--- src/rtl/dnn_train_sequencer.sv ---
// dnn_train_sequencer: training-run controller; clk/reset, start/stop, a_out/y_out in; cycle/case/scoring/counter outputs; optional RECENT_WINDOW_EN adds recent_correct
module dnn_train_sequencer #(
  parameter int CPC = 130,
  parameter int TRAINING_CASES = 50000,
  parameter int START_TC = 0,
  parameter int OUT_W = 1,
  parameter int MAX_CASES = 100000,
  parameter int CNT_W = 32,
  parameter int WIN = 100,
  localparam int CW = $clog2(CPC),
  localparam int SW = (CPC > 3) ? $clog2(CPC - 2) : 1,
  localparam int TW = (TRAINING_CASES > 1) ? $clog2(TRAINING_CASES) : 1
) (
  input  logic             clk,
  input  logic             reset,
  input  logic             start,
  input  logic             stop,
  input  logic [OUT_W-1:0] a_out,
  input  logic [OUT_W-1:0] y_out,
  output logic [CW-1:0]    cycle_index,
  output logic             cycle_clk,
  output logic [SW-1:0]    sel_network,
  output logic [TW-1:0]    sel_tc,
  output logic             tc_done,
  output logic             tc_error,
  output logic             epoch_done,
  output logic [CNT_W-1:0] num_train,
  output logic [CNT_W-1:0] total_error,
  output logic [CNT_W-1:0] epoch,
  output logic             busy,
  output logic             done
`ifdef RECENT_WINDOW_EN
  , output logic [$clog2(WIN+1)-1:0] recent_correct
`endif
);
  typedef enum logic [1:0] {IDLE, RUN, DRAIN, DONE} state_t;
  state_t state, state_n;
  logic [CW-1:0] ci_n;
  logic [CNT_W-1:0] num_n;
  logic last, mm, err, wrap, busy_n, err_acc;
  assign busy = state == RUN || state == DRAIN;
  assign done = state == DONE;
  assign sel_network = SW'(cycle_index - CW'(2));
  always_comb begin
    mm = a_out != y_out;
    last = busy && cycle_index == CW'(CPC - 1);
    err = err_acc | mm;
    wrap = sel_tc == TW'(TRAINING_CASES - 1);
    num_n = (num_train != '1) ? num_train + 1'b1 : num_train;
    ci_n = (busy && !last) ? cycle_index + 1'b1 : '0;
    // the case limit wins over a pending stop on the same boundary
    state_n = (state == IDLE && start) ? RUN
            : (last && MAX_CASES != 0 && num_n >= CNT_W'(MAX_CASES)) ? DONE
            : (last && (state == DRAIN || stop)) ? IDLE
            : (state == RUN && stop) ? DRAIN : state;
    busy_n = state_n == RUN || state_n == DRAIN;
  end
  always_ff @(posedge clk or posedge reset) begin
    if (reset) begin
      state <= IDLE;
      cycle_index <= '0;
      cycle_clk <= 1'b0;
      sel_tc <= TW'(START_TC);
      err_acc <= 1'b0;
      tc_done <= 1'b0;
      tc_error <= 1'b0;
      epoch_done <= 1'b0;
      num_train <= '0;
      total_error <= '0;
      epoch <= '0;
    end else begin
      state <= state_n;
      cycle_index <= ci_n;
      cycle_clk <= busy_n && ci_n == '0;
      tc_done <= last;
      tc_error <= last && err;
      epoch_done <= last && wrap;
      // cycles 0 and 1 load inputs and are never scored
      err_acc <= !last && (err_acc || (busy && cycle_index >= CW'(2) && mm));
      if (last) begin
        num_train <= num_n;
        sel_tc <= wrap ? '0 : sel_tc + 1'b1;
        if (err && total_error != '1) total_error <= total_error + 1'b1;
        if (wrap && epoch != '1) epoch <= epoch + 1'b1;
      end
    end
  end
`ifdef RECENT_WINDOW_EN
  logic [WIN-1:0] hist;
  always_ff @(posedge clk or posedge reset) begin
    if (reset) begin
      hist <= '0;
      recent_correct <= '0;
    end else if (last) begin
      hist <= WIN'({hist, !err});
      recent_correct <= recent_correct + ($clog2(WIN+1))'(!err) - ($clog2(WIN+1))'(hist[WIN-1]);
    end
  end
`endif
endmodule

--- config.mk ---
export PLATFORM = asap7
export DESIGN_NAME = dnn_train_sequencer
export DESIGN_NICKNAME = d
export VERILOG_FILES = /design/src/rtl/dnn_train_sequencer.sv
export SDC_FILE = /design/constraint.sdc
export NUM_CORES = 1
export LEC_CHECK = 0
export BUFFER_PORTS_ARGS = -buffer_cell BUFx2_ASAP7_75t_R
export CORE_ASPECT_RATIO = 0.6
export CORE_UTILIZATION = 30
export CORNER = BC
export CTS_BUF_LIST = BUFx8_ASAP7_75t_R
export DETAILED_ROUTE_END_ITERATION = 16
export SETUP_SLACK_MARGIN = 20.0
export SYNTH_ARGS = -nofsm -noshare
export SYNTH_HDL_FRONTEND = slang
export SYNTH_SLANG_ARGS = --single-unit
--- constraint.sdc ---
# times in ps, capacitances in fF
create_clock -name clk -period 295 [get_ports clk]
set_input_delay 14.75 -clock clk [delete_from_list [all_inputs] [get_ports clk]]
set_output_delay 14.75 -clock clk [all_outputs]
set_load 2 [all_outputs]
--- asap7_excerpts/config.mk ---
# Excerpt of asap7/config.mk
# The design's config.mk overrides what is set with ?=.
export DONT_USE_CELLS          = *x1p*_ASAP7* *xp*_ASAP7*
export DONT_USE_CELLS          += SDF* ICG*
export IO_PLACER_H             ?= M4
export IO_PLACER_V             ?= M5
export MIN_ROUTING_LAYER       ?= M2
export MIN_CLK_ROUTING_LAYER   ?= M4
export MAX_ROUTING_LAYER       ?= M7
--- asap7_excerpts/tech.lef ---
# Excerpt of asap7/lef/asap7_tech_1x_201209.lef
LAYER M2
  TYPE ROUTING ;
  DIRECTION HORIZONTAL ;
  WIDTH 0.018 ;
  PITCH 0.045 0.036 ;
END M2
LAYER M3
  TYPE ROUTING ;
  DIRECTION VERTICAL ;
  PITCH 0.036 ;
  WIDTH 0.018 ;
END M3
LAYER M4
  TYPE ROUTING ;
  DIRECTION HORIZONTAL ;
  PITCH 0.048 ;
  WIDTH 0.024 ;
END M4
LAYER M5
  TYPE ROUTING ;
  DIRECTION VERTICAL ;
  PITCH 0.048 ;
  WIDTH 0.024 ;
END M5
LAYER M6
  TYPE ROUTING ;
  DIRECTION HORIZONTAL ;
  PITCH 0.064 ;
  WIDTH 0.032 ;
END M6
LAYER M7
  TYPE ROUTING ;
  DIRECTION VERTICAL ;
  PITCH 0.064 ;
  WIDTH 0.032 ;
  TYPE ROUTING ;
  DIRECTION VERTICAL ;
END M7
# Excerpt of asap7/lef/asap7sc7p5t_28_R_1x_220121a.lef
SITE asap7sc7p5t
  CLASS CORE ;
  SIZE 0.054 BY 0.270 ;
END asap7sc7p5t
--- asap7_excerpts/setRC.tcl ---
# Excerpt of asap7/setRC.tcl
# Resistance in kohm and capacitance in fF, per um of wire. Final timing uses extracted values instead.
set_layer_rc -layer M2 -resistance 4.62311E-02 -capacitance 1.84542E-01
set_layer_rc -layer M3 -resistance 3.63251E-02 -capacitance 1.53955E-01
set_layer_rc -layer M4 -resistance 2.03083E-02 -capacitance 1.89434E-01
set_layer_rc -layer M5 -resistance 1.93005E-02 -capacitance 1.71593E-01
set_layer_rc -layer M6 -resistance 1.18619E-02 -capacitance 1.76146E-01
set_layer_rc -layer M7 -resistance 1.25311E-02 -capacitance 1.47030E-01
set_wire_rc -signal -resistance 3.23151E-02 -capacitance 1.73323E-01
set_wire_rc -clock -resistance 5.13971E-02 -capacitance 1.44549E-01
--- asap7_excerpts/cells.lib ---
/* Excerpt of the cell library that the flow read, with its values unchanged. Cells: for some kinds
   of gate, the type with the most instances after synthesis (run 1). Some cells of the worst setup
   path after synthesis (run 1) are included. Some of that path's arcs have their delay table, with
   only the index points near the path's slews and loads. Where several tables fit an arc's edges,
   the slowest sets its delay; tables that set no delay on this path are left out. Units and nominal
   conditions, the same in each file, are given once. Other cells, attributes and tables are
   omitted. */
/* asap7/lib/NLDM/asap7sc7p5t_AO_RVT_FF_nldm_211120.lib.gz */
library (asap7sc7p5t_AO_RVT_FF_nldm_211120) {
  delay_model : table_lookup;
  capacitive_load_unit (1,ff);
  leakage_power_unit : "1pW";
  time_unit : "1ps";
  voltage_unit : "1V";
  nom_temperature : 0;
  nom_voltage : 0.77;
  operating_conditions (PVT_0P77V_0C) {
    process : 1;
    temperature : 0;
    voltage : 0.77;
  }
  lu_table_template (delay_template_7x7_x1) {
    variable_1 : input_net_transition;
    variable_2 : total_output_net_capacitance;
  }
  cell (AO221x1_ASAP7_75t_R) {
    area : 0.1458;
    pin (Y) {
      direction : output;
      function : "(A1 * A2) + (B1 * B2) + (C)";
      max_capacitance : 46.08;
      timing () {
        related_pin : "B1";
        timing_sense : positive_unate;
        timing_type : combinational;
        when : "(A1 * !A2 * B2 * !C)";
        cell_fall (delay_template_7x7_x1) {
          index_1 ("5, 10, 20, 40");
          index_2 ("0.72, 1.44");
          values ( \
            "18.9433, 21.4987", \
            "20.1739, 22.728", \
            "22.983, 25.516", \
            "27.4806, 30.0588" \
          );
        }
      }
    }
    pin (A1) {
      direction : input;
      capacitance : 0.524398;
      rise_capacitance : 0.51688;
      fall_capacitance : 0.524398;
    }
    pin (A2) {
      direction : input;
      capacitance : 0.490212;
      rise_capacitance : 0.487368;
      fall_capacitance : 0.490212;
    }
    pin (B1) {
      direction : input;
      capacitance : 0.570435;
      rise_capacitance : 0.570421;
      fall_capacitance : 0.570435;
    }
    pin (B2) {
      direction : input;
      capacitance : 0.537586;
      rise_capacitance : 0.537586;
      fall_capacitance : 0.532511;
    }
    pin (C) {
      direction : input;
      capacitance : 0.534412;
      rise_capacitance : 0.526688;
      fall_capacitance : 0.534412;
    }
  }
}
/* asap7/lib/NLDM/asap7sc7p5t_INVBUF_RVT_FF_nldm_220122.lib.gz */
library (asap7sc7p5t_INVBUF_RVT_FF_nldm_211120) {
  lu_table_template (delay_template_7x7_x1) {
    variable_1 : input_net_transition;
    variable_2 : total_output_net_capacitance;
  }
  cell (BUFx2_ASAP7_75t_R) {
    area : 0.0729;
    pin (Y) {
      direction : output;
      function : "A";
      max_capacitance : 92.16;
      timing () {
        related_pin : "A";
        timing_sense : positive_unate;
        timing_type : combinational;
        cell_fall (delay_template_7x7_x1) {
          index_1 ("5, 10, 20");
          index_2 ("5.76, 11.52");
          values ( \
            "19.421, 26.363", \
            "21.0313, 27.9712", \
            "24.1683, 31.066" \
          );
        }
      }
    }
    pin (A) {
      direction : input;
      capacitance : 0.577042;
      rise_capacitance : 0.577042;
      fall_capacitance : 0.576706;
    }
  }
  cell (BUFx6f_ASAP7_75t_R) {
    area : 0.1458;
    pin (Y) {
      direction : output;
      function : "A";
      max_capacitance : 184.32;
      timing () {
        related_pin : "A";
        timing_sense : positive_unate;
        timing_type : combinational;
        cell_fall (delay_template_7x7_x1) {
          index_1 ("5, 10, 20");
          index_2 ("2.88, 5.76, 11.52");
          values ( \
            "11.6621, 13.293, 16.0337", \
            "13.3651, 14.9841, 17.745", \
            "16.4406, 18.0847, 20.795" \
          );
        }
      }
    }
    pin (A) {
      direction : input;
      capacitance : 1.33316;
      rise_capacitance : 1.33316;
      fall_capacitance : 1.32962;
    }
  }
  cell (INVx1_ASAP7_75t_R) {
    area : 0.04374;
    leakage_power () {
      value : 32.6162;
    }
    pin (Y) {
      direction : output;
      function : "!A";
      max_capacitance : 46.08;
    }
    pin (A) {
      direction : input;
      capacitance : 0.683716;
      rise_capacitance : 0.683678;
      fall_capacitance : 0.683716;
    }
  }
}
/* asap7/lib/NLDM/asap7sc7p5t_OA_RVT_FF_nldm_211120.lib.gz */
library (asap7sc7p5t_OA_RVT_FF_nldm_211120) {
  cell (OAI21x1_ASAP7_75t_R) {
    area : 0.11664;
    leakage_power () {
      value : 91.5746;
    }
    pin (Y) {
      direction : output;
      function : "(!A1 * !A2) + (!B)";
      max_capacitance : 46.08;
    }
    pin (A1) {
      direction : input;
      capacitance : 1.23921;
      rise_capacitance : 1.23921;
      fall_capacitance : 1.22492;
    }
    pin (A2) {
      direction : input;
      capacitance : 1.07892;
      rise_capacitance : 1.07761;
      fall_capacitance : 1.07892;
    }
    pin (B) {
      direction : input;
      capacitance : 1.37889;
      rise_capacitance : 1.37827;
      fall_capacitance : 1.37889;
    }
  }
}
/* asap7/lib/NLDM/asap7sc7p5t_SIMPLE_RVT_FF_nldm_211120.lib.gz */
library (asap7sc7p5t_SIMPLE_RVT_FF_nldm_250407) {
  lu_table_template (delay_template_7x7) {
    variable_1 : input_net_transition;
    variable_2 : total_output_net_capacitance;
  }
  cell (NOR3x1_ASAP7_75t_R) {
    area : 0.16038;
    pin (Y) {
      direction : output;
      function : "(!A * !B * !C)";
      max_capacitance : 46.08;
      timing () {
        related_pin : "B";
        timing_sense : negative_unate;
        timing_type : combinational;
        cell_rise (delay_template_7x7) {
          index_1 ("10, 20, 40");
          index_2 ("0.72, 1.44, 2.88, 5.76");
          values ( \
            "9.44048, 11.4086, 15.2188, 22.7375", \
            "11.0296, 13.3781, 17.5859, 25.1534", \
            "13.156, 16.0531, 21.0276, 29.6446" \
          );
        }
      }
    }
    pin (A) {
      direction : input;
      capacitance : 1.43523;
      rise_capacitance : 1.43523;
      fall_capacitance : 1.43052;
    }
    pin (B) {
      direction : input;
      capacitance : 1.39649;
      rise_capacitance : 1.34722;
      fall_capacitance : 1.39649;
    }
    pin (C) {
      direction : input;
      capacitance : 1.3572;
      rise_capacitance : 1.30257;
      fall_capacitance : 1.3572;
    }
  }
  cell (OR3x1_ASAP7_75t_R) {
    area : 0.08748;
    cell_leakage_power : 72.8067;
    leakage_power () {
      value : 72.8067;
    }
    pin (Y) {
      direction : output;
      function : "(A) + (B) + (C)";
      max_capacitance : 46.08;
    }
    pin (A) {
      direction : input;
      capacitance : 0.653695;
      rise_capacitance : 0.653695;
      fall_capacitance : 0.652467;
    }
    pin (B) {
      direction : input;
      capacitance : 0.613187;
      rise_capacitance : 0.60146;
      fall_capacitance : 0.613187;
    }
    pin (C) {
      direction : input;
      capacitance : 0.646268;
      rise_capacitance : 0.633163;
      fall_capacitance : 0.646268;
    }
  }
  cell (OR4x1_ASAP7_75t_R) {
    area : 0.10206;
    pin (Y) {
      direction : output;
      function : "(A) + (B) + (C) + (D)";
      max_capacitance : 46.08;
      timing () {
        related_pin : "D";
        timing_sense : positive_unate;
        timing_type : combinational;
        cell_fall (delay_template_7x7) {
          index_1 ("10, 20");
          index_2 ("1.44, 2.88");
          values ( \
            "29.148, 33.85", \
            "30.6621, 35.3639" \
          );
        }
      }
    }
    pin (A) {
      direction : input;
      capacitance : 0.65693;
      rise_capacitance : 0.65693;
      fall_capacitance : 0.65538;
    }
    pin (B) {
      direction : input;
      capacitance : 0.613645;
      rise_capacitance : 0.602144;
      fall_capacitance : 0.613645;
    }
    pin (C) {
      direction : input;
      capacitance : 0.612334;
      rise_capacitance : 0.599666;
      fall_capacitance : 0.612334;
    }
    pin (D) {
      direction : input;
      capacitance : 0.630443;
      rise_capacitance : 0.61667;
      fall_capacitance : 0.630443;
    }
  }
  cell (XNOR2x2_ASAP7_75t_R) {
    area : 0.16038;
    cell_leakage_power : 154.365;
    leakage_power () {
      value : 154.365;
    }
    pin (Y) {
      direction : output;
      function : "(A * B) + (!A * !B)";
      max_capacitance : 92.16;
      timing () {
        related_pin : "B";
        timing_sense : negative_unate;
        timing_type : combinational;
        when : "!A";
        cell_fall (delay_template_7x7) {
          index_1 ("10, 20, 40");
          index_2 ("1.44, 2.88");
          values ( \
            "25.7601, 28.3497", \
            "27.6704, 30.2613", \
            "30.3133, 32.8804" \
          );
        }
      }
    }
    pin (A) {
      direction : input;
      capacitance : 1.08224;
      rise_capacitance : 1.07583;
      fall_capacitance : 1.08224;
    }
    pin (B) {
      direction : input;
      capacitance : 1.01434;
      rise_capacitance : 1.01434;
      fall_capacitance : 0.918217;
    }
  }
}
/* asap7/lib/NLDM/asap7sc7p5t_SEQ_RVT_FF_nldm_220123.lib */
library (asap7sc7p5t_SEQ_RVT_FF_nldm_220123) {
  lu_table_template (delay_template_7x7) {
    variable_1 : input_net_transition;
    variable_2 : total_output_net_capacitance;
  }
  cell (DFFASRHQNx1_ASAP7_75t_R) {
    area : 0.37908;
    leakage_power () {
      value : 190.671;
    }
    pin (QN) {
      direction : output;
      function : "IQN";
      max_capacitance : 46.08;
      timing () {
        related_pin : "CLK";
        timing_sense : non_unate;
        timing_type : rising_edge;
        cell_fall (delay_template_7x7) {
          index_1 ("5, 10");
          index_2 ("2.88, 5.76");
          values ( \
            "46.7566, 56.3899", \
            "48.2945, 57.9249" \
          );
        }
      }
    }
    pin (CLK) {
      direction : input;
      capacitance : 0.503152;
      rise_capacitance : 0.503152;
      fall_capacitance : 0.502958;
    }
    pin (D) {
      direction : input;
      capacitance : 0.623429;
      rise_capacitance : 0.623429;
      fall_capacitance : 0.620511;
    }
    pin (RESETN) {
      direction : input;
      capacitance : 0.802909;
      rise_capacitance : 0.802909;
      fall_capacitance : 0.800303;
    }
    pin (SETN) {
      direction : input;
      capacitance : 1.16446;
      rise_capacitance : 1.16211;
      fall_capacitance : 1.16446;
    }
    ff (IQN,IQNN) {
      clear : "!SETN";
      clocked_on : "CLK";
      next_state : "!D";
      preset : "!RESETN";
    }
  }
}
; ---- After elaboration in Yosys (flattened, before gate mapping)
; Cells that the tools add are included.
[word_totals]
register_bits = 127
in_bits = 6
[classes]
addsub = 6
magnitude_cmp = 2
n_eq_ne = 11
mux = 7
n_bitwise = 1
reduce_logical = 23
[ops]
columns = op, n
row1 = "adder 32 x 1 -> 32 bit, second input constant", 3
row2 = "inequality test 32 bit, second input constant", 3
row3 = ">= comparator 32 x 17 -> 1 bit, second input constant", 1
row4 = 2-to-1 mux 32 bit, 1
row5 = "adder 16 x 1 -> 16 bit, second input constant", 1
row6 = "== test 16 bit, second input constant", 1
row7 = 2-to-1 mux 16 bit, 1
row8 = logical AND 1 bit, 14
row9 = "adder 8 x 1 -> 8 bit, second input constant", 1
row10 = "== test 8 bit, second input constant", 1
row11 = ">= comparator 8 x 2 -> 1 bit, second input constant", 1
row12 = logical NOT 8 bit, 1
row13 = 2-to-1 mux 2 bit, 4
row14 = 2-to-1 mux 8 bit, 1
row15 = "subtractor 7 x 2 -> 7 bit, second input constant", 1
row16 = "== test 2 bit, second input constant", 3
row17 = "== test 2 x 1 -> 1 bit, second input constant", 2
row18 = logical OR 1 bit, 4
row19 = AND reduction 2 bit, 2
row20 = logical NOT 2 bit, 1
row21 = logical NOT 1 bit, 1
row22 = inequality test 1 bit, 1
row23 = OR 1 bit, 1

; ---- Longest topological paths before layout
; Gate-level depths: netlist (run 1).
[logic_depth]
ltp_word = 10
ltp_mapped = 10

; ---- Least setup slack after synthesis (run 1)
; OpenSTA, ideal clock, no wires.
[synth_timing]
path_kind = reg-to-reg
start = register num_train[2]
end = register state[0]
setup_time_ps = 5.8
t_arrival_ps = 280.9
t_required_ps = 289.2
path_slack_ps = 8.3
path_stages_with_launch = 10
path_cell_list = DFFASRHQNx1 > OR5x1 > BUFx6f > OR3x1 > BUFx2 > NOR3x1 > XNOR2x2 > OR5x1 > OR4x1 > AO221x1
[synth_between]
elab_chain_cells = 6
elab_cells_between_ends = 7
classes_between = add/sub: 1 / order compare: 1 / eq/ne: 1 / mux: 3 / reduce/logical: 1
[synth_rtl]
columns = element, line_no
row1 = "start, declared", 27  ; output logic [CNT_W-1:0] num_train,
row2 = "start signal, assigned", 81  ; num_train <= num_n;
row3 = adder 32 x 1 -> 32 bit or inequality test 32 bit (tied branches), 49  ; num_n = (num_train != '1) ? num_train + 1'b1 : num_train;
row4 = 2-to-1 mux 32 bit *, 49
row5 = >= comparator 32 x 17 -> 1 bit *, 53  ; : (last && MAX_CASES != 0 && num_n >= CNT_W'(MAX_CASES)) ? DONE
row6 = logical AND 1 bit *, 53
row7 = 2-to-1 mux 2 bit *, 53
row8 = 2-to-1 mux 2 bit *, 52  ; state_n = (state == IDLE && start) ? RUN
row9 = net state_n[0], 37  ; state_t state, state_n;
row10 = "end signal, assigned", 72  ; state <= state_n;
row11 = "end, declared", 37
; The timed path passes the listed nets; every way through them passes the cells marked *.
; A chain may end at the register's enable or synchronous reset.

; ---- Final worst setup path (run 1)
[layout_timing]
start = register num_train[10]
end = register state[0]
; The elaborated chain is that of the path after synthesis.

; ---- Use of the excerpt's cells after synthesis (run 1)
[synth_cell_usage]
columns = lib_cell, n, total_area_um2
row1 = INVx1, 132, 5.774
row2 = DFFASRHQNx1, 127, 48.143
row3 = XNOR2x2, 63, 10.104
row4 = OR3x1, 58, 5.074
row5 = OR4x1, 34, 3.470
row6 = OAI21x1, 31, 3.616
row7 = BUFx2, 15, 1.094
row8 = NOR3x1, 5, 0.802
row9 = AO221x1, 5, 0.729
row10 = BUFx6f, 4, 0.583
row11 = types not in the excerpt (31), 232, 24.305
row12 = total, 706, 103.693

; ---- Slew, load and delay along the worst setup path after synthesis (run 1)
; OpenSTA, ideal clock, no wires.
[synth_launch]
path_kind = reg-to-reg
launch_clock_arrival_ps = 0.0
[synth_arcs]
columns = lib_cell, arc, edges, input_transition_ps, load_cap_fF, arc_delay_ps, t_out_ps
row1 = DFFASRHQNx1, CLK to QN, rise to fall, 0.0, 3.64, 47.8, 47.8
row2 = OR5x1, C to Y, fall to fall, 30.5, 1.33, 36.9, 84.7
row3 = BUFx6f, A to Y, fall to fall, 14.9, 8.07, 17.6, 102.3
row4 = OR3x1, A to Y, fall to fall, 10.4, 1.76, 22.9, 125.1
row5 = BUFx2, A to Y, fall to fall, 13.7, 8.50, 25.5, 150.6
row6 = NOR3x1, B to Y, fall to rise, 23.9, 2.65, 17.6, 168.2
row7 = XNOR2x2, B to Y, rise to fall, 23.5, 1.17, 27.6, 195.8
row8 = OR5x1, C to Y, fall to fall, 8.3, 0.63, 30.0, 225.8
row9 = OR4x1, D to Y, fall to fall, 10.8, 2.51, 32.8, 258.6
row10 = AO221x1, B1 to Y, fall to fall, 18.9, 0.62, 22.3, 280.9
[synth_path_end]
t_arrival_ps = 280.9
t_required_ps = 289.2
path_slack_ps = 8.3

==> results.tsv, run 1 <==
stage	metric	value	unit
outcome	status	finished, final reports clean	
setup_path	critPathTopFamily	simple AND/OR/NAND/NOR gates	
power	p_total	1.02	mW
clock_tree	cts.clk_slew.worst_paths	12	ps
timing	setup_viol	0	
routing	drcViolationCount	0	
synthesis	syn_area	104	um^2
synthesis	synth-seq-cells	127	
setup_path	path_cells	OR5x1 -> OR3x1 -> OR3x1 -> XNOR2x2 -> OR5x1 -> OR4x1 -> AO221x1	
clock_tree	cts_buffers	17	
grt	grt_pass1_wl	3760	um
routing	wl_m3	1050	um
power	leakagePower	77.7	nW
power	clkPwrFrac	59.5	%
synthesis	yosysSeqAreaShare	46.4	%
floorplanning	die_h	16.4	um
setup_path	critical_path_buf_inv_count	0	
grt	track_usage	7.10	%
routing	drtIter0Drc	174	
clock_tree	htreeDepth	4	
routing	antenna_left	0	
finish	drive_gt1_share	39.0	%
setup_path	cp_slowest_cell	DFFASRHQNx1	
timing	fmax	3650	MHz
timing	hold_viol_final	0	
floorplanning	core-area	342	um^2
synthesis	synth_top_area_share	46.4	%
grt	grt_max_degree	46	
routing	routed-wl-m4	250	um
synthesis	synth_top_area_cell	DFFASRHQNx1	
floorplanning	io_pins	139	
synthesis	avgSynthCellArea	0.147	um^2
floorplanning	start_util	30.3	%
setup_path	cp_data_required_time	338	ps
power	combPwrFrac	3.4	%
timing	tightest_slew	141	ps
routing	wl_m2	1100	um
floorplanning	die-area	426	um^2
synthesis	async_flop_share	100	%
min_path	hp-class	input port to asynchronous set/reset pin	
routing	dr.pass1.iters	3	
synthesis	yosys-top-cells-area	DFFASRHQNx1 (46%), XNOR2x2 (9.7%), INVx1 (5.6%)	
timing	clock-skew-final	3.69	ps
timing	post-route-period-util	93.0	%
timing	slew_violations	0	
setup_path	worstPathArrival	317	ps
placed_design	portBuffers	138	
clock_tree	clk_path_buf_depth	2	
timing	slew_headroom	55.9	%
floorplanning	fp.dieW	26.0	um
clock_tree	clkLatencyLatePin	49	ps
setup_path	path_class	flip-flop to flip-flop	
power	seqPwrFrac	37.0	%
timing	rsz0062_at_grt	yes	
finish	antenna_cells	0	
routing	viasPerCell	6.78	
power	ir_worst_vdd	3690	uV
setup_path	endpoint_kind	flip-flop	
timing	setup_tns	0	ps
routing	routed_wl	2480	um
grt	grt_overflow	0	
routing	num_vias	7826	
routing	wire_per_inst	2.14	um
synthesis	synth-warning-count	1	
finish	nNetsFinal	1044	
job	maxCapViolations	0	
setup_path	critPathLaunchType	flip-flop	
clock_tree	clock_sinks	127	
synthesis	ys.flop_type	DFFASRHQNx1	
clock_tree	cts_root_buf	BUFx8	
setup_path	reg2reg_slack	21	ps
placed_design	hpwl	1910	um
power	internal_power	742	uW
power	p_switching	281	uW
setup_path	slowest_delay	51	ps
synthesis	ys_types	41	
setup_path	path_max_fanout	6	
grt	grt_pass1_vias	6946	
floorplanning	num_rows	53	
clock_tree	cts_tree	built	
power	swShare	27.5	%
timing	final_period_minus_worst_setup_slack	274	ps
synthesis	syn-instance-count	706	
power	power_density	7790	mW/mm^2
finish	area_growth	26.7	%
placed_design	place.gp.congestion	0.584	
finish	fin_util	38.4	%
==> cells in the final DEF (no fill, tap or decap), types with 2 or more instances in the layout <==
master and count:
XNOR2x2 63, NOR2x1 23, BUFx6f 4, OR4x1 34, NOR3x1 5, OR4x2 7, OA22x2 2, INVx3 2
OR3x2 4, BUFx8 23, BUFx3 62, AND2x2 25, OR2x2 23, AND3x1 15, INVx4 2, OA21x2 27
AO221x1 5, AOI22x1 6, OR5x1 19, OA211x2 3, INVx2 3, XNOR2x1 9, OR2x4 2, NAND2x1 21
AO21x1 15, OAI21x1 31, INVx1 132, DFFASRHQNx1 127, NAND2x2 2, TIEHIx1 127, AOI211x1 3, OR3x1 58
AOI21x1 7, BUFx2 143
==> flip-flops by register name, summed over array words and instances, names as in the netlist <==
name,count
epoch,32
num_train,32
total_error,32
sel_tc,16
cycle_index,8
state,2
cycle_clk,1
epoch_done,1
err_acc,1
tc_done,1
tc_error,1
==> final timing paths <==
path,from,end,cells after the start
max,num_train[10]$_DFFE_PP0P_,state[0]$_DFF_PP0_,7
min,reset,num_train[27]$_DFFE_PP0P_,4
max reg2reg,num_train[10]$_DFFE_PP0P_,state[0]$_DFF_PP0_,7
min reg2reg,total_error[31]$_DFFE_PP0P_,total_error[31]$_DFFE_PP0P_,1
max in group asynchronous,reset,total_error[22]$_DFFE_PP0P_,5
min in group clk,a_out,tc_error$_DFF_PP0_,4
==> Yosys cell counts (7+ instances only) <==
cell and count:
OR4x2 7, OA21x2 27, OR4x1 34, OR2x2 23, NAND2x1 21, OAI21x1 31
AO21x1 15, XNOR2x2 63, XNOR2x1 9, INVx1 132, OR3x1 58, BUFx2 15
AOI21x1 7, NOR2x1 24, OR5x1 20, DFFASRHQNx1 127, AND2x2 25, AND3x1 16
==> logic make-up (layout without fill, tap and decap cells) <==
| family | Yosys count | after routing | synth area share (%) |
|---|---|---|---|
| flip-flops | 127 | 127 | 46.4 |
| XOR/XNOR | 73 | 73 | 11.4 |
| buffers and inverters | 155 | 371 | 7.49 |
| other | 1 | 127 | 0.0422 |
| AND/OR/NAND/NOR | 246 | 246 | 22.9 |
| AO/OA/AOI/OAI | 104 | 104 | 11.7 |
==> metal layers <==
layer / GRT usage, % / up-vias / part of all wire [%]
M6: 0 / 0 / 0
M5: 1.49 / 0 / 3.0
M1: - / 2860 / -
M2: 18.2 / 4414 / 44
M4: 3.40 / 103 / 10
M7: 0 / - / 0
M3: 12.0 / 449 / 42
==> worst register-to-register path, stage by stage, from the launching register on <==
cell and delay [ps]:
DFFASRHQNx1 51, OR5x1 50, OR3x1 30, OR3x1 26, XNOR2x2 21, OR5x1 32, OR4x1 34, AO221x1 24
==> area by class of cell <==
class,instances,area [um^2]
clock buffers,23,4.02
clock inverters,6,0.408
fillers,1695,211
inverters,133,5.86
multi-input cells,423,47.9
flip-flops and latches,127,48.1
well taps,106,3.09
tie cells,127,5.55
repair buffers,209,16.4
==> power groups by stage <==
stage,Clock [mW],Sequential [mW],Combinational [mW]
2_1_floorplan,0,0.389,0.0264
3_3_place_gp,0,0.388,0.0333
3_5_place_dp,0,0.388,0.0333
4_1_cts,0.621,0.379,0.0342
5_1_grt,0.644,0.379,0.0383
6_report,0.609,0.379,0.0352
==> timing repair <==
item                                    4_1_cts  5_1_grt
setup buffers                                 4       16
hold endpoints to repair                     44        1
pin swaps                                     2       20
endpoints found under the setup margin        3        8
resized for setup                             1        4
hold buffers                                  3        2
==> stage by stage <==
step	hold slack (ps)	setup WS, ps	instances	area (um^2)
detailed placement	39.2	18.6	1100	125
finish	0.219	20.7	1154	131
global route	2.74	16.8	1154	131
CTS	0.445	20.0	1136	130
global placement	38.2	21.6	1100	125
floorplan	34.2	11.7	832	109
(Power assumes the default switching activity.)
==> run 2, diff against run 1 <==
CORE_UTILIZATION = 50   (was 30)
CTS_CLUSTER_DIAMETER = 5   (was not set)
PLACE_DENSITY = 0.76   (was not set)
==> run 2 against run 1 <==
Compared with the run above:
- clock power down 4.1%
- flip-flop and latch count unchanged
- sequential power hardly changed
- wire length fell by 9.5%
- worst setup slack worse by 0.69 ps
- highest routed layer unchanged
- critical endpoint unchanged
==> results.tsv, run 2 (synthesis gave the netlist of run 1 again) <==
stage	metric	value	unit	change
outcome	status	finished, final reports clean		
finish	largestRegisters	epoch (32), num_train (32), total_error (32)		
finish	area_growth	26.3	%	
setup_path	worstPathArrival	317	ps	about the same
finish	mostFrequentLayoutCells	BUFx2 (141), INVx1 (131), DFFASRHQNx1 (127), TIEHIx1 (127), BUFx3 (66)		
floorplanning	io_pins	139		unchanged
routing	dr.pass1.iters	4		+1
grt	track_usage	9.84	%	+2.7 points
setup_path	critPathLaunchType	flip-flop		
setup_path	cp_data_required_time	337	ps	about the same
grt	grt_pass1_vias	6761		-2.7%
clock_tree	cts_buffers	17		unchanged
routing	drcViolationCount	0		unchanged
timing	slew_violations	0		unchanged
floorplanning	die_h	13.2	um	-20%
floorplanning	fp.dieW	20.6	um	-21%
placed_design	portBuffers	138		unchanged
finish	n_fill_cell	1135		-33%
routing	routed-wl-m4	330	um	+32%
floorplanning	num_rows	41		-23%
placed_design	hpwl	1710	um	-10%
finish	nNetsFinal	1045		+0.096%
routing	viasPerCell	6.97		+2.8%
finish	multi_input_area	48.1	um^2	+0.43%
power	p_total	996	uW	-2.7%
routing	routed_wl	2240	um	-9.5%
timing	fmax	3640	MHz	-0.25%
power	leakagePower	77.9	nW	+0.26%
routing	antenna_left	0		unchanged
floorplanning	start_util	50.6	%	+20 points
power	ir_worst_vdd	3910	uV	+5.9%
timing	clock-skew-final	3.76	ps	+0.0691 ps
finish	seqCellArea	48.1	um^2	unchanged
clock_tree	clk_path_buf_depth	2		unchanged
placed_design	place.gp.congestion	0.598		+2.5%
setup_path	endpoint_kind	flip-flop		
job	maxCapViolations	0		unchanged
clock_tree	htreeDepth	4		unchanged
finish	antenna_cells	0		unchanged
clock_tree	cts_root_buf	BUFx8		
timing	slew_headroom	50.0	%	-5.9 points
clock_tree	cts.clk_slew.worst_paths	13	ps	about the same
routing	num_vias	7904		+1.0%
finish	layout.cells.non_filler	1134		-1.7%
timing	setup_tns	0	ps	unchanged
timing	final_period_minus_worst_setup_slack	275	ps	+0.686 ps
min_path	hp-class	input port to flip-flop		
finish	layout_commonest_cell	BUFx2		
setup_path	path_max_fanout	6		unchanged
clock_tree	clkLatencyLatePin	48	ps	about the same
grt	grt_pass1_wl	3460	um	-7.9%
timing	setup_viol	0		unchanged
placed_design	dp_cells	1069		-2.8%
routing	drtIter0Drc	177		+1.7%
grt	grt_overflow	0		unchanged
timing	hold_viol_final	0		unchanged
timing	rsz0062_at_grt	yes		
timing	post-route-period-util	93.2	%	+0.23 points
clock_tree	cts_tree	built		
clock_tree	clock_sinks	127		unchanged
floorplanning	core-area	205	um^2	-40%
setup_path	path_class	flip-flop to flip-flop		
routing	wl_m2	935	um	-15%
finish	drive_gt1_share	39.4	%	+0.33 points
timing	tightest_slew	160	ps	+18.9 ps
routing	wire_per_inst	1.98	um	-7.9%
power	power_density	7610	mW/mm^2	-2.3%
floorplanning	die-area	271	um^2	-36%
routing	wl_m3	927	um	-12%
grt	grt_max_degree	65		+41%
run 2: changes by cell type in the layout (fill, tap and decap cells not counted), moves of 2 or more:
| cell | change |
|---|---|
| BUFx8 | -6 |
| INVx5 | +5 |
| BUFx3 | +4 |
| INVx4 | +4 |
| BUFx2 | -2 |
| BUFx6f | -2 |
run 2: per-layer routing:
layer  vias up  GRT usage, %  share of wire, %
M5           0          2.15               2.1
M6           0             0                 0
M3         619          15.5                41
M7           -             0                 0
M2        4333          27.4                42
M4          85          4.27                15
M1        2867             -                 -
run 2: area by class of cell:
| cell class | count | area share, % |
|---|---|---|
| clock buffers | 17 | 2.27 |
| inverters | 133 | 4.48 |
| tie cells | 127 | 4.24 |
| repair buffers | 209 | 12.5 |
| multi-input cells | 424 | 36.7 |
| flip-flops and latches | 127 | 36.8 |
| clock inverters | 15 | 1.19 |
| well taps | 82 | 1.83 |
run 2: power by group:
part	total [mW]	switching, mW	leakage [nW]	internal (mW)
combinational	0.0335	0.0297	61.1	0.00375
clock	0.584	0.292	3.61	0.291
sequential	0.379	0.000000000000000285	13.2	0.379
total	0.996	0.322	77.9	0.674
run 2: critical path: stages (launching register included):
cell and delay [ps]:
DFFASRHQNx1 50, OR5x1 50, OR4x1 34, OR2x2 19, AO32x1 25, OR5x1 30, OR4x1 34, AO221x1 25
run 2: what timing repair did:
| action | 4_1_cts | 5_1_grt |
|---|---|---|
| endpoints found under the hold margin | 5 | 1 |
| endpoints found under the setup margin | 6 | 11 |
| hold buffers | 2 | 1 |
| resized for setup | 1 | 5 |
| cloned | 0 | 1 |
| pin swaps | 3 | 18 |
| setup buffers | 7 | 22 |
run 2: final timing paths:
check / start / endpoint / slack [ps] / cells past startpoint
setup reg to reg: num_train[10]$_DFFE_PP0P_ / state[0]$_DFF_PP0_ / 20 / 7
max in group asynchronous: reset / num_train[18]$_DFFE_PP0P_ / 196 / 5
hold / removal: y_out / err_acc$_DFF_PP0_ / 3 / 4
hold reg to reg: total_error[31]$_DFFE_PP0P_ / total_error[31]$_DFFE_PP0P_ / 40 / 1
setup / recovery: num_train[10]$_DFFE_PP0P_ / state[0]$_DFF_PP0_ / 20 / 7
min in group asynchronous: reset / epoch[17]$_DFFE_PP0P_ / 13 / 4
run 2: stage by stage:
stage               setup slack, ps  util (%)  cell area (um^2)  hold WS, ps
floorplan                      11.7         -               109         34.2
global placement               12.8      60.1               123         39.3
detailed placement             12.5      60.1               123         39.8
CTS                            18.5      62.7               129         1.08
global route                   15.2      63.8               131        0.571
finish                         20.0      63.8               131         3.01
==> run 3, diff against run 2 <==
ABC_AREA = 1   (was not set)
==> run 3 against run 2 <==
Compared with the run above:
- die area rose by 9.8%
- count of clock-buffer cells in the layout up 2
- total power decreased by 0.71%
- largest power group unchanged
- highest routed layer unchanged
==> results.tsv, run 3 <==
stage	metric	value	unit	change
outcome	status	finished, final reports clean		
finish	finalInstanceArea	143	um^2	+9.0%
synthesis	synth_most_common_cell	INVx1		
setup_path	r2r_cells	15		+8
floorplanning	io_pins	139		unchanged
timing	rsz0062_at_grt	yes		
finish	seqCellArea	48.1	um^2	unchanged
finish	mostFrequentLayoutCells	INVx1 (152), BUFx2 (144), DFFASRHQNx1 (127), TIEHIx1 (127), NOR2x1 (102)		
synthesis	synth_commonest_cells	INVx1 (155), DFFASRHQNx1 (127), NOR2x1 (105)		
floorplanning	fp.dieW	21.6	um	+4.9%
min_path	min_from	stop		
clock_tree	cts_root_buf	BUFx8		
synthesis	avgSynthCellArea	0.136	um^2	-7.6%
routing	drcViolationCount	0		unchanged
min_path	hp-class	input port to flip-flop		
synthesis	ys_types	34		-17%
routing	antenna_left	0		unchanged
finish	layout_commonest_cell	INVx1		
finish	nNetsFinal	1188		+14%
setup_path	path_max_fanout	6		unchanged
placed_design	hpwl	1930	um	+13%
power	internal_power	690	uW	+2.4%
clock_tree	clock_sinks	127		unchanged
timing	clock-skew-final	3.55	ps	-0.218 ps
synthesis	syn-instance-count	850		+20%
min_path	worstHoldPathCells	5		+1
synthesis	async_flop_share	100	%	unchanged
setup_path	cp_common_cell	NOR2x1		
synthesis	synth-seq-cells	127		unchanged
setup_path	worstReg2RegEnd	cycle_clk$_DFF_PP0_		
setup_path	reg2reg_slack	21	ps	about the same
floorplanning	die-area	297	um^2	+9.8%
setup_path	critPathLaunchType	flip-flop		
routing	drtIter0Drc	206		+16%
power	ir_worst_vdd	3800	uV	-2.7%
timing	setup_tns	0	ps	unchanged
clock_tree	clk_path_buf_depth	2		unchanged
placed_design	portBuffers	138		unchanged
setup_path	r2r_start	num_train[3]$_DFFE_PP0P_		
setup_path	cp_slowest_cell	DFFASRHQNx1		
finish	antenna_cells	0		unchanged
timing	hold_viol_final	0		unchanged
clock_tree	htreeDepth	4		unchanged
grt	track_usage	10.2	%	+0.38 points
power	leakagePower	83.6	nW	+7.3%
synthesis	yosysSeqAreaShare	41.8	%	-4.7 points
setup_path	slowest_delay	52	ps	+2 ps
placed_design	place.gp.congestion	0.598		about the same
synthesis	yosys-top-cells-area	DFFASRHQNx1 (42%), XOR2x2 (9.7%), NOR2x1 (8.0%)		
grt	grt_overflow	0		unchanged
power	p_switching	299	uW	-7.2%
synthesis	syn_area	115	um^2	+11%
routing	wire_per_inst	1.96	um	-0.69%
timing	slew_headroom	52.4	%	+2.4 points
setup_path	worstPathArrival	307	ps	-10 ps
clock_tree	clkLatencyLatePin	48	ps	about the same
clock_tree	cts_buffers	17		unchanged
power	combPwrFrac	3.7	%	+0.3 points
timing	final_period_minus_worst_setup_slack	274	ps	-0.948 ps
timing	fmax	3650	MHz	+0.35%
synthesis	synth-warning-count	1		unchanged
grt	grt_pass1_vias	7588		+12%
setup_path	path_cells	NOR2x1 -> NAND2x2 -> NOR2x2 -> NAND2x2 -> NOR3x2 -> BUFx6f -> AOI21x1 -> NAND2x1 -> NOR2x1 -> NAND2x1 -> NOR2x1 -> NAND2x1 -> OAI21x1 -> OAI21x1 -> NOR2x1		
synthesis	ys.flop_type	DFFASRHQNx1		
finish	multi_input_area	59.1	um^2	+23%
timing	hold_slack	2.87	ps	-0.141 ps
floorplanning	die_h	13.8	um	+4.6%
power	seqPwrFrac	38.2	%	+0.2 points
timing	setup_viol	0		unchanged
routing	routed_wl	2510	um	+12%
timing	slew_violations	0		unchanged
power	p_total	989	uW	-0.71%
floorplanning	num_rows	43		+4.9%
finish	largestRegisters	epoch (32), num_train (32), total_error (32)		
grt	grt_max_degree	57		-12%
finish	drive_gt1_share	33.6	%	-5.7 points
timing	post-route-period-util	92.9	%	-0.32 points
timing	tightest_slew	152	ps	-7.65 ps
synthesis	synth_top_area_share	41.8	%	-4.7 points
routing	viasPerCell	6.77		-2.9%
finish	n_fill_cell	1232		+8.5%
setup_path	cp_data_required_time	328	ps	-9 ps
finish	area_growth	23.8	%	
placed_design	place_area	135	um^2	+9.6%
setup_path	endpoint_kind	flip-flop		
setup_path	critPathTopFamily	simple AND/OR/NAND/NOR gates		
routing	dr.pass1.iters	3		-1
synthesis	synth_top_area_cell	DFFASRHQNx1		
setup_path	critical_path_buf_inv_count	1		+1
clock_tree	cts.clk_slew.worst_paths	11	ps	-2 ps
min_path	whs_endpoint	state[0]$_DFF_PP0_		
routing	num_vias	8658		+9.5%
floorplanning	core-area	227	um^2	+11%
job	maxCapViolations	0		unchanged
power	power_density	6930	mW/mm^2	-8.9%
floorplanning	start_util	50.8	%	+0.23 points
power	swShare	30.2	%	-2.1 points
clock_tree	cts_tree	built		
grt	grt_pass1_wl	3900	um	+13%
setup_path	path_class	flip-flop to flip-flop		
power	clkPwrFrac	58.1	%	-0.5 points
==> run 3: cell count changes after synthesis, sizes merged, moves of 24 or more <==
cell,delta
NOR2,+92
XNOR2,-70
XOR2,+69
NAND2,+66
OR3,-62
AND3,+47
OR4,-33
INV,+31
AO21,+26
OR2,-24
==> run 3: worst register-to-register path, stage delays in order, from the launching register on <==
cell and delay, ps:
DFFASRHQNx1 52, NOR2x1 22, NAND2x2 15, NOR2x2 11, NAND2x2 21, NOR3x2 22
BUFx6f 19, AOI21x1 13, NAND2x1 9, NOR2x1 10, NAND2x1 8, NOR2x1 9
NAND2x1 9, OAI21x1 18, OAI21x1 14, NOR2x1 8
==> run 3: power by group through the flow <==
stage	logic (mW)	clock network, mW	registers (mW)
finish	0.0363	0.575	0.378
global route	0.0393	0.602	0.378
CTS	0.0358	0.580	0.378
detailed placement	0.0343	0	0.387
global placement	0.0341	0	0.387
floorplan	0.0284	0	0.389
==> run 3: timing repair <==
action	CTS	global route
endpoints found under the setup margin	3	32
hold endpoints to repair	18	0
gates resized for setup	0	18
pin swaps	6	18
setup buffers	7	17
hold buffers	6	0
==> run 3: cell families (layout without fill, tap and decap cells) <==
kind of cell,after synthesis,after routing,share of synthesized area [%]
AO/OA/AOI/OAI,110,110,10.1
XOR/XNOR,72,72,10.0
buffers and inverters,176,393,7.45
flip-flops,127,127,41.8
other,1,127,0.0379
AND/OR/NAND/NOR,364,364,30.7
==> run 3: per-layer routing <==
metal	global-route usage [%]	part of all wire (%)	wire length, um	vias to the layer above
M3	17.2	43	1080	628
M4	3.89	14	348	93
M1	-	-	-	3210
M2	27.6	41	1020	4727
M5	2.23	2.3	57	0
M6	0	0	0	0
M7	0	0	0	-
==> run 3: final cells by class <==
type | instances | area share [%]
Tie cell | 127 | 3.89
Timing Repair Buffer | 199 | 11.1
Tap cell | 86 | 1.76
Inverter | 164 | 5.18
Sequential cell | 127 | 33.7
Clock buffer | 19 | 2.33
Multi-Input combinational cell | 546 | 41.4
Clock inverter | 11 | 0.572
==> run 3: stage by stage <==
step	utilization [%]	worst slack (ps)	cells
2_1_floorplan	-	17.1	976
3_3_place_gp	59.5	19.0	1219
3_5_place_dp	59.5	13.9	1219
4_1_cts	61.8	20.4	1262
5_1_grt	62.9	14.4	1279
6_report	62.9	21.0	1279
==> run 3: worst max path at each step <==
stage,startpoint,end,depth (start not counted)
after CTS,epoch[1]$_DFFE_PP0P_,epoch[9]$_DFFE_PP0P_,12
after floorplan,cycle_index[1]$_DFF_PP0_,total_error[26]$_DFFE_PP0P_,9
after global placement,num_train[3]$_DFFE_PP0P_,cycle_clk$_DFF_PP0_,14
after detailed placement,num_train[3]$_DFFE_PP0P_,cycle_clk$_DFF_PP0_,14
final,num_train[3]$_DFFE_PP0P_,cycle_clk$_DFF_PP0_,15
after global routing,num_train[5]$_DFFE_PP0P_,cycle_clk$_DFF_PP0_,15
